**src/rtl/param_seq_detector.sv**
```systemverilog
// Serial pattern detector with a runtime-loadable PAT_LEN-bit pattern, optional overlap,
// a wrapping match counter and a 7-segment digit showing the counter's low nibble.
module param_seq_detector #(
  parameter int PAT_LEN = 4,
  parameter int CNT_W   = 8
) (
  input  logic               clk,
  input  logic               rst,
  input  logic               bit_in,
  input  logic               bit_valid,
  input  logic [PAT_LEN-1:0] pat_in,
  input  logic               pat_load,
  input  logic               overlap_en,
  input  logic               cnt_clr,
  output logic               match,
  output logic [CNT_W-1:0]   match_cnt,
  output logic [7:0]         seg
);

  localparam int FILL_W = $clog2(PAT_LEN + 1);
  localparam logic [FILL_W-1:0] FILL_FULL = FILL_W'(PAT_LEN);

  generate
    if (PAT_LEN < 2 || PAT_LEN > 8) begin : g_bad_pat_len
      $error("param_seq_detector: PAT_LEN must be in 2..8");
    end
    if (CNT_W < 4 || CNT_W > 16) begin : g_bad_cnt_w
      $error("param_seq_detector: CNT_W must be in 4..16");
    end
  endgenerate

  function automatic logic [6:0] hex_glyph(input logic [3:0] nib);
    logic [6:0] g;
    case (nib)
      4'h0: g = 7'h3F;
      4'h1: g = 7'h06;
      4'h2: g = 7'h5B;
      4'h3: g = 7'h4F;
      4'h4: g = 7'h66;
      4'h5: g = 7'h6D;
      4'h6: g = 7'h7D;
      4'h7: g = 7'h07;
      4'h8: g = 7'h7F;
      4'h9: g = 7'h6F;
      4'hA: g = 7'h77;
      4'hB: g = 7'h7C;
      4'hC: g = 7'h39;
      4'hD: g = 7'h5E;
      4'hE: g = 7'h79;
      default: g = 7'h71;
    endcase
    return g;
  endfunction

  logic [PAT_LEN-1:0] pat_q,   pat_d;
  logic [PAT_LEN-1:0] hist_q,  hist_d;
  logic [FILL_W-1:0]  fill_q,  fill_d;
  logic               match_q, match_d;
  logic [CNT_W-1:0]   cnt_q,   cnt_d;
  logic [6:0]         glyph_q, glyph_d;

  logic [PAT_LEN-1:0] hist_shift;
  logic [FILL_W-1:0]  fill_inc;
  logic               hit;

  always_comb begin
    hist_shift = {hist_q[PAT_LEN-2:0], bit_in};
    fill_inc   = (fill_q == FILL_FULL) ? FILL_FULL : fill_q + 1'b1;
    // A load in the same cycle drops the incoming bit, so it can never complete a match.
    hit        = bit_valid && !pat_load && (fill_inc == FILL_FULL) && (hist_shift == pat_q);

    pat_d   = pat_q;
    hist_d  = hist_q;
    fill_d  = fill_q;
    cnt_d   = cnt_q;
    match_d = hit;
    glyph_d = hex_glyph(cnt_q[3:0]);

    if (pat_load) begin
      pat_d  = pat_in;
      hist_d = '0;
      fill_d = '0;
    end else if (bit_valid) begin
      if (hit && !overlap_en) begin
        hist_d = '0;
        fill_d = '0;
      end else begin
        hist_d = hist_shift;
        fill_d = fill_inc;
      end
    end

    if (cnt_clr) begin
      cnt_d = '0;
    end else if (hit) begin
      cnt_d = cnt_q + 1'b1;
    end
  end

  always_ff @(posedge clk) begin
    if (rst) begin
      pat_q   <= '1;
      hist_q  <= '0;
      fill_q  <= '0;
      match_q <= 1'b0;
      cnt_q   <= '0;
      glyph_q <= 7'h3F;
    end else begin
      pat_q   <= pat_d;
      hist_q  <= hist_d;
      fill_q  <= fill_d;
      match_q <= match_d;
      cnt_q   <= cnt_d;
      glyph_q <= glyph_d;
    end
  end

  assign match     = match_q;
  assign match_cnt = cnt_q;
  assign seg       = {match_q, glyph_q};

endmodule

```
**config.mk**
```make
export PLATFORM = ihp-sg13g2
export DESIGN_NAME = param_seq_detector
export DESIGN_NICKNAME = d
export VERILOG_FILES = /design/src/rtl/param_seq_detector.sv
export SDC_FILE = /design/constraint.sdc
export NUM_CORES = 1
export LEC_CHECK = 0
export ABC_AREA = 1
export BUFFER_PORTS_ARGS = -buffer_cell sg13g2_buf_4
export CORE_UTILIZATION = 55
export DETAILED_ROUTE_END_ITERATION = 6
export PLACE_DENSITY = 0.89
export SLEW_MARGIN = 15
export SYNTH_ARGS = -nofsm -noshare
export SYNTH_HDL_FRONTEND = slang
export SYNTH_SLANG_ARGS = --single-unit
```
**constraint.sdc**
```tcl
create_clock -name clk -period 1.95 [get_ports clk]
set_input_delay 0 -clock clk [delete_from_list [all_inputs] [get_ports clk]]
set_output_delay 0 -clock clk [all_outputs]
set_load 0.05 [all_outputs]
```
==> results.md, run 1 <==
- Wire length on Metal4: 192 um
- DR vias/cell: approximately 5.3
- H-tree levels: 2
- Wire per inst: between 15 and 20 um
- Worst Hold Depth: 4
- Die W: 101.8 um
- CP peak stage delay: 0.25 ns
- Outcome: finished, final reports clean
- Endpoints failing hold: 0
- Max-fanout violation count: 0
- Placer Congestion: about 0.52
- Post-cts gate resize count: 0
- RSZ-0062 raised after global routing: false
- Cell count after synthesis: 162
- Rel. slew slack: 0.8949
- Remaining antenna violation count: 0
- Diodes inserted: 0
- Hold Crit Endpoint: match_cnt[4]
- Routed vias: 1216
- Die Ht: just over 100 um
- Nets: 240
- Synth area leaders: dfrbpq_1, a21oi_1, o21ai_1
- Clock transition at the registers of the reported paths: approximately 0.08 ns
- CTS tree: built
- Routed Metal3 length: between 1.5 and 2 mm
- FP Rows: 17
- Total Wirelength: approximately 4.5 mm
- Final WS setup: between 0.7 and 0.8 ns
- Mapped cell area: approximately 2500 sq um
- GR Overflow Total: 0
- Initial DRC count: around 120
- Leak: ~87 nW
- First-pass DRT Iterations: 4
- RR Endpoint: match_cnt[3]
- CORE AREA: approximately 4300 sq um
- Top cell type's share of synthesized area: 0.5192
- HP Start: cnt_clr
- Worst endpoint required time: approximately 2 ns
- Reg-to-Reg Start: fill_q[1]
- Setup TNS: 0 ns
- Post-synthesis simple-gate area fraction: 0.1945
- Grt peak-use layer: Metal2
- Largest fanout on the critical path: 8
- Compound-Gate Fraction of Synth Area: 0.1686
- Worst slew pin tran: between 0.2 and 0.3 ns
- # Taps: 0
- Fin Clk Skew: between 0.01 and 0.015 ns
- Residual DRC count: 0
- Setup crit end kind: flop
- CTS buffer count: 5
- Synth Warn #: 1
- Cell Pwr Density: 292.0 nW/um^2
- Initial core utilization: 0.5763
- First-pass GRT wire length: 7.473 mm
- Clk buf depth: 2
- Reg2Reg Depth: 9
- Clock sink total: 26
- Worst Path Arrival: around 1.2 ns
- Number of max-cap violations: 0
- Port bufs: 27
- Post-synthesis xor/xnor area fraction: 0.03550
- WHS: ~0.023 ns
- Max Slew Vio Count: 0
- HPWL after DPL: 3.576 mm
- Cell-by-cell trace of the critical path: nand2_2, xnor2_1, nand2_1, nor2_2, nand2_2, buf_1, inv_4, nor2_1, nor3_1
- CP Launch Type: flop
- Setup violations, final: 0
- Hold_buf cts: 6
- Post-synthesis mux area share: 0
- Cell mode on critical path: nand2_2
- Wl on Metal2: 2.616 mm
- Worst path slowest cell: dfrbpq_1
- WP buf/inv: 2
- CP delay by family, top: simple AND/OR/NAND/NOR gates
- Synth Register Bits: 26
- WS Path Type: reg -> reg
- Clock latency on the worst-skew pair: 0.21 ns
- Sequential area share after synthesis: 0.5192
- IO Count: 28
- Clock root buffer master: buf_2
- Max Fclk: approximately 850 MHz
- Area Growth Syn to Fin: 29.29%
- Worst vdd ir: around 2.2 mV
- Share of layout cells above drive strength 1: 0.1747
- Post-CTS setup buffers: 0
- Largest net degree at the start of global routing: 9
- Place WS: 0.8195 ns
- FF-to-FF setup slack: 0.77 ns
- Tmin final: ~1.2 ns
- Vias in the first global route: about 1200
- GR Layer Usage Metal3: 0.08393
- Total GRT Usage: 0.06499
- Largest area contributor in the netlist: dfrbpq_1
- Metal2 usage: 0.1916
- Largest family of logic cells by synthesized area: simple AND/OR/NAND/NOR gates
- Fin crit share: 0.6030
- DIE AREA: just over 10000 sq um
- Initial antenna violation count: 0
- Avg Inst Size Synth: between 15 and 20 sq um
- Hold Crit Class: in -> reg
- FILL cells: just under 200
- Netlist cell types: 20
- Metal4 Use GR: 0
## worst reg2reg max path: cells and delay by family, from the launching register on
family / cells / stage delay (ns)
simple gates: 6 / 0.45
buf+inv: 2 / 0.23
xor+xnor: 1 / 0.11
flops: 1 / 0.25
## registers in the layout (all words and copies together) (netlist names)
name       count
pat_q          4
fill_q         3
match          1
match_cnt      8
hist_q         3
glyph_q        7
## how the worst max path moves through the flow
stage | cells after the start | slack [ns] | end | from
2_1_floorplan | 6 | 0.80 | match_cnt[6] | match_cnt[0]
3_3_place_gp | 9 | 0.87 | match_cnt[3] | fill_q[0]
3_5_place_dp | 9 | 0.82 | match_cnt[3] | fill_q[0]
4_1_cts | 9 | 0.77 | match_cnt[3] | fill_q[1]
5_1_grt | 9 | 0.67 | match_cnt[3] | fill_q[1]
6_report | 9 | 0.77 | match_cnt[3] | fill_q[1]
## stage by stage
stage                     cell area (sq um)  std cells    util  total power [mW]
after floorplan                        2635        187       -            0.7478
after global placement                 3001        215  0.7050            0.7626
after detailed placement               3001        215  0.7050            0.7653
after CTS                              3155        228  0.7413            0.9281
after global routing                   3172        229  0.7451            0.9599
final                                  3172        229  0.7451            0.9262
## synth_stat cells
master    count
nand2_1      25
a221oi_1      1
inv_1        21
xnor2_1       5
nand4_1       1
buf_8         2
dfrbpq_1     26
a21oi_1      23
xor2_1        1
nand2_2       3
o21ai_1      21
nor3_1        3
nand3_1       4
buf_1         3
nand3b_1      1
inv_4         1
tiehi         1
nor2_1       16
nor2_2        1
nor3_2        3
## where the power goes
| part | internal (mW) | switching (mW) |
|---|---|---|
| Clock | 0.0548 | 0.109 |
| Combinational | 0.0272 | 0.0289 |
| Sequential | 0.700 | 0.00539 |
| Total | 0.782 | 0.144 |
## cell usage in the layout (no fill, tap or decap)
master,synthesis,routed
a21oi_1,23,23
a221oi_1,1,1
buf_1,3,6
buf_2,0,5
buf_4,0,27
dfrbpq_1,26,26
dlygate4sd3_1,0,7
inv_1,21,23
inv_4,1,1
nand2_1,25,25
nand2_2,3,3
nand3_1,4,4
nand3b_1,1,1
nand4_1,1,1
nor2_1,16,16
nor2_2,1,1
nor3_1,3,3
nor3_2,3,3
o21ai_1,21,21
tiehi,1,26
xnor2_1,5,5
xor2_1,1,1
## layout make-up
class                      count  area [sq um]  area share
tie                           26         188.7     0.05950
timing repair buffer          40         549.8      0.1733
multi-input combinational    108         978.0      0.3084
sequential                    26          1274      0.4016
clock buffer                   5         45.36     0.01430
clock inverter                 2         10.89    0.003432
inverter                      22         125.2     0.03947
## metal layers
| layer | vias to the layer above | part of all wire |
|---|---|---|
| Metal2 | 521 | 0.58 |
| Metal3 | 40 | 0.38 |
| Metal4 | 0 | 0.043 |
| Metal5 | - | 0 |
| Metal1 | 655 | - |
## logic make-up after synthesis
family | count (synthesis)
flops | 26
compound gates | 45
other cells | 1
buf+inv | 27
xor+xnor | 6
simple gates | 57
(Power assumes the default switching activity.)
==> run 2: changes to the inputs <==
- CORE_UTILIZATION: 55 -> 49
- PLACE_DENSITY: 0.89 -> 0.84
- clock period: 1.95 -> 1 ns (I/O delays scaled with it)
==> run 2 against run 1 <==
Against the previous run:
- largest cell class unchanged
- wire length increased by 4.0%
- register-to-register slack got worse by 0.82 ns
- total power rose by 110%
- sequential cell count unchanged
- combinational power is 100% higher
- non-clock buffer count is 15 higher
- the flow now finishes with violations (setup timing)
- count of clock-buffer cells in the layout rose by 1
- fmax increased by 12%
- first-iteration DRC count fell by 50%
- cell count increased by 7.0%
- worst setup slack worse by 0.82 ns
==> results.md, run 2 (synthesis gave the netlist of run 1 again) <==
- Outcome: finished, violations left
- Failing checks: setup timing
- Vias in the first global route: ~1300
- Routed Metal3 length: roughly 1.9 mm
- Die Ht: around 110 um
- Max reg flops: 8
- Largest fanout on the critical path: 6
- HPWL after DPL: ~3.3 mm
- WS Path Type: reg -> reg
- Placed cell area: approximately 3000 sq um
- Crit path to: match
- RR Endpoint: match
- Commonest non-fill, non-tap cells in the layout: buf_4, tiehi, nand2_1, o21ai_1, inv_1
- Setup violations, final: 13
- Crit. Startpoint: fill_q[1]
- Worst slew pin tran: around 0.24 ns
- Residual DRC count: 0
- Wire per inst: around 19 um
- FP Rows: 18
- Total Wirelength: roughly 4.7 mm
- Rel. slew slack: 0.9062
- Number of max-cap violations: 0
- Clock latency on the worst-skew pair: about 0.19 ns
- Fin crit share: 1.050
- Reg2Reg Depth: 8
- Leak: ~110 nW
- Share of layout cells above drive strength 1: 0.2816
- CP Launch Type: flop
- DR vias/cell: ~5.3
- Nets: 255
- DIE AREA: approximately 11000 sq um
- Area Growth Syn to Fin: 38.09%
- Max-fanout violation count: 0
- Routed vias: around 1300
- Clock transition at the registers of the reported paths: 0.05 ns
- Total GRT Usage: 0.05991
- Initial antenna violation count: 0
- Diodes inserted: 0
- Clock sink total: 26
- Metal2 usage: 0.1637
- Die W: 105.8 um
- # Taps: 0
- Worst vdd ir: between 4 and 5 mV
- Wire length on Metal4: around 140 um
- CTS tree: built
- Final instance area: around 3400 sq um
- Grt peak-use layer: Metal2
- Worst Path Arrival: roughly 1.1 ns
- First-pass DRT Iterations: 4
- Setup crit end kind: flop
- Initial DRC count: 57
- Endpoints failing hold: 0
- CTS buffer count: 5
- Most common cell after layout, fill and taps aside: buf_4
- Max Fclk: about 950 MHz
- RSZ-0062 raised after global routing: true
- Layout Cells excl Fill: 245
- Final WS setup: -0.04951 ns
- Remaining antenna violation count: 0
- Port bufs: 27
- FILL cells: ~230
- Largest net degree at the start of global routing: 9
- Clock root buffer master: buf_4
- Placed Cells incl. Taps: 220
- IO Count: 28
- Wl on Metal2: 2.613 mm
- FF-to-FF setup slack: -0.05 ns
- Clk buf depth: 2
- Max Slew Vio Count: 0
- CORE AREA: 4768 sq um
- Hold Crit Class: in -> reg
- Reg-to-Reg Start: fill_q[1]
- Cell Pwr Density: 567.0 nW/um^2
- GR Overflow Total: 0
- H-tree levels: 2
- Tmin final: ~1.0 ns
- Metal4 Use GR: 0
- Fin Clk Skew: about 0.0073 ns
- Placer Congestion: ~0.48
- GR Layer Usage Metal3: 0.08576
- First-pass GRT wire length: about 7.4 mm
- Worst endpoint required time: ~1.1 ns
- Initial core utilization: 0.5145
-- run 2: worst min-delay path by stage --
stage	to	from	slack [ns]	depth (start not counted)
after floorplan	hist_q[0]	bit_in	0.11	2
after global placement	hist_q[0]	bit_valid	0.18	2
after detailed placement	hist_q[0]	bit_valid	0.18	2
after CTS	pat_q[1]	rst	0.002	3
after global routing	pat_q[3]	pat_in[3]	0.01	3
final	pat_q[2]	pat_in[2]	0.01	3
-- run 2: layout make-up --
| type | instances | area, sq um | share of cell area |
|---|---|---|---|
| clock inverters | 2 | 10.89 | 0.003214 |
| clock buffers | 6 | 79.83 | 0.02357 |
| multi-input cells | 108 | 1041 | 0.3074 |
| tie cells | 26 | 188.7 | 0.05570 |
| repair buffers | 55 | 649.6 | 0.1918 |
| flip-flops and latches | 26 | 1286 | 0.3798 |
| inverters | 22 | 130.6 | 0.03856 |
-- run 2: where the power goes --
| group | switching [mW] | internal [mW] | total [mW] |
|---|---|---|---|
| Combinational | 0.0619 | 0.0531 | 0.115 |
| Clock | 0.216 | 0.202 | 0.418 |
| Sequential | 0.00952 | 1.38 | 1.39 |
-- run 2: metrics by stage --
stage / TNS [ns] / hold WS, ns / setup slack (ns) / utilization / total power, mW
floorplan: -0.02003 / 0.1053 / -0.02003 / - / 1.459
global placement: 0 / 0.1753 / 0.03378 / 0.6393 / 1.490
detailed placement: -0.1015 / 0.1753 / -0.02897 / 0.6393 / 1.493
CTS: -0.007295 / 0.001561 / -0.004358 / 0.6887 / 1.917
global route: -1.159 / 0.009664 / -0.1101 / 0.7104 / 1.985
finish: -0.3323 / 0.01245 / -0.04951 / 0.7104 / 1.921
-- run 2: critical path: stages (launching register included) --
cell,delay [ns]
dfrbpq_2,0.22
nand2_2,0.06
xnor2_1,0.13
nand2_2,0.07
nor2_2,0.09
nand2_2,0.12
buf_2,0.11
buf_1,0.07
nor2_2,0.06
-- run 2: routing by layer --
layer / part of all wire / up-vias
Metal4: 0.030 / 0
Metal5: 0 / -
Metal3: 0.41 / 40
Metal2: 0.56 / 563
Metal1: - / 686
-- run 2: timing repair --
action / in CTS / in global routing
endpoints found under the setup margin: 8 / 15
hold buffers: 3 / 2
endpoints found under the hold margin: 3 / 1
gates resized for setup: 8 / 15
setup buffers: 10 / 5
pin swaps: 7 / 4
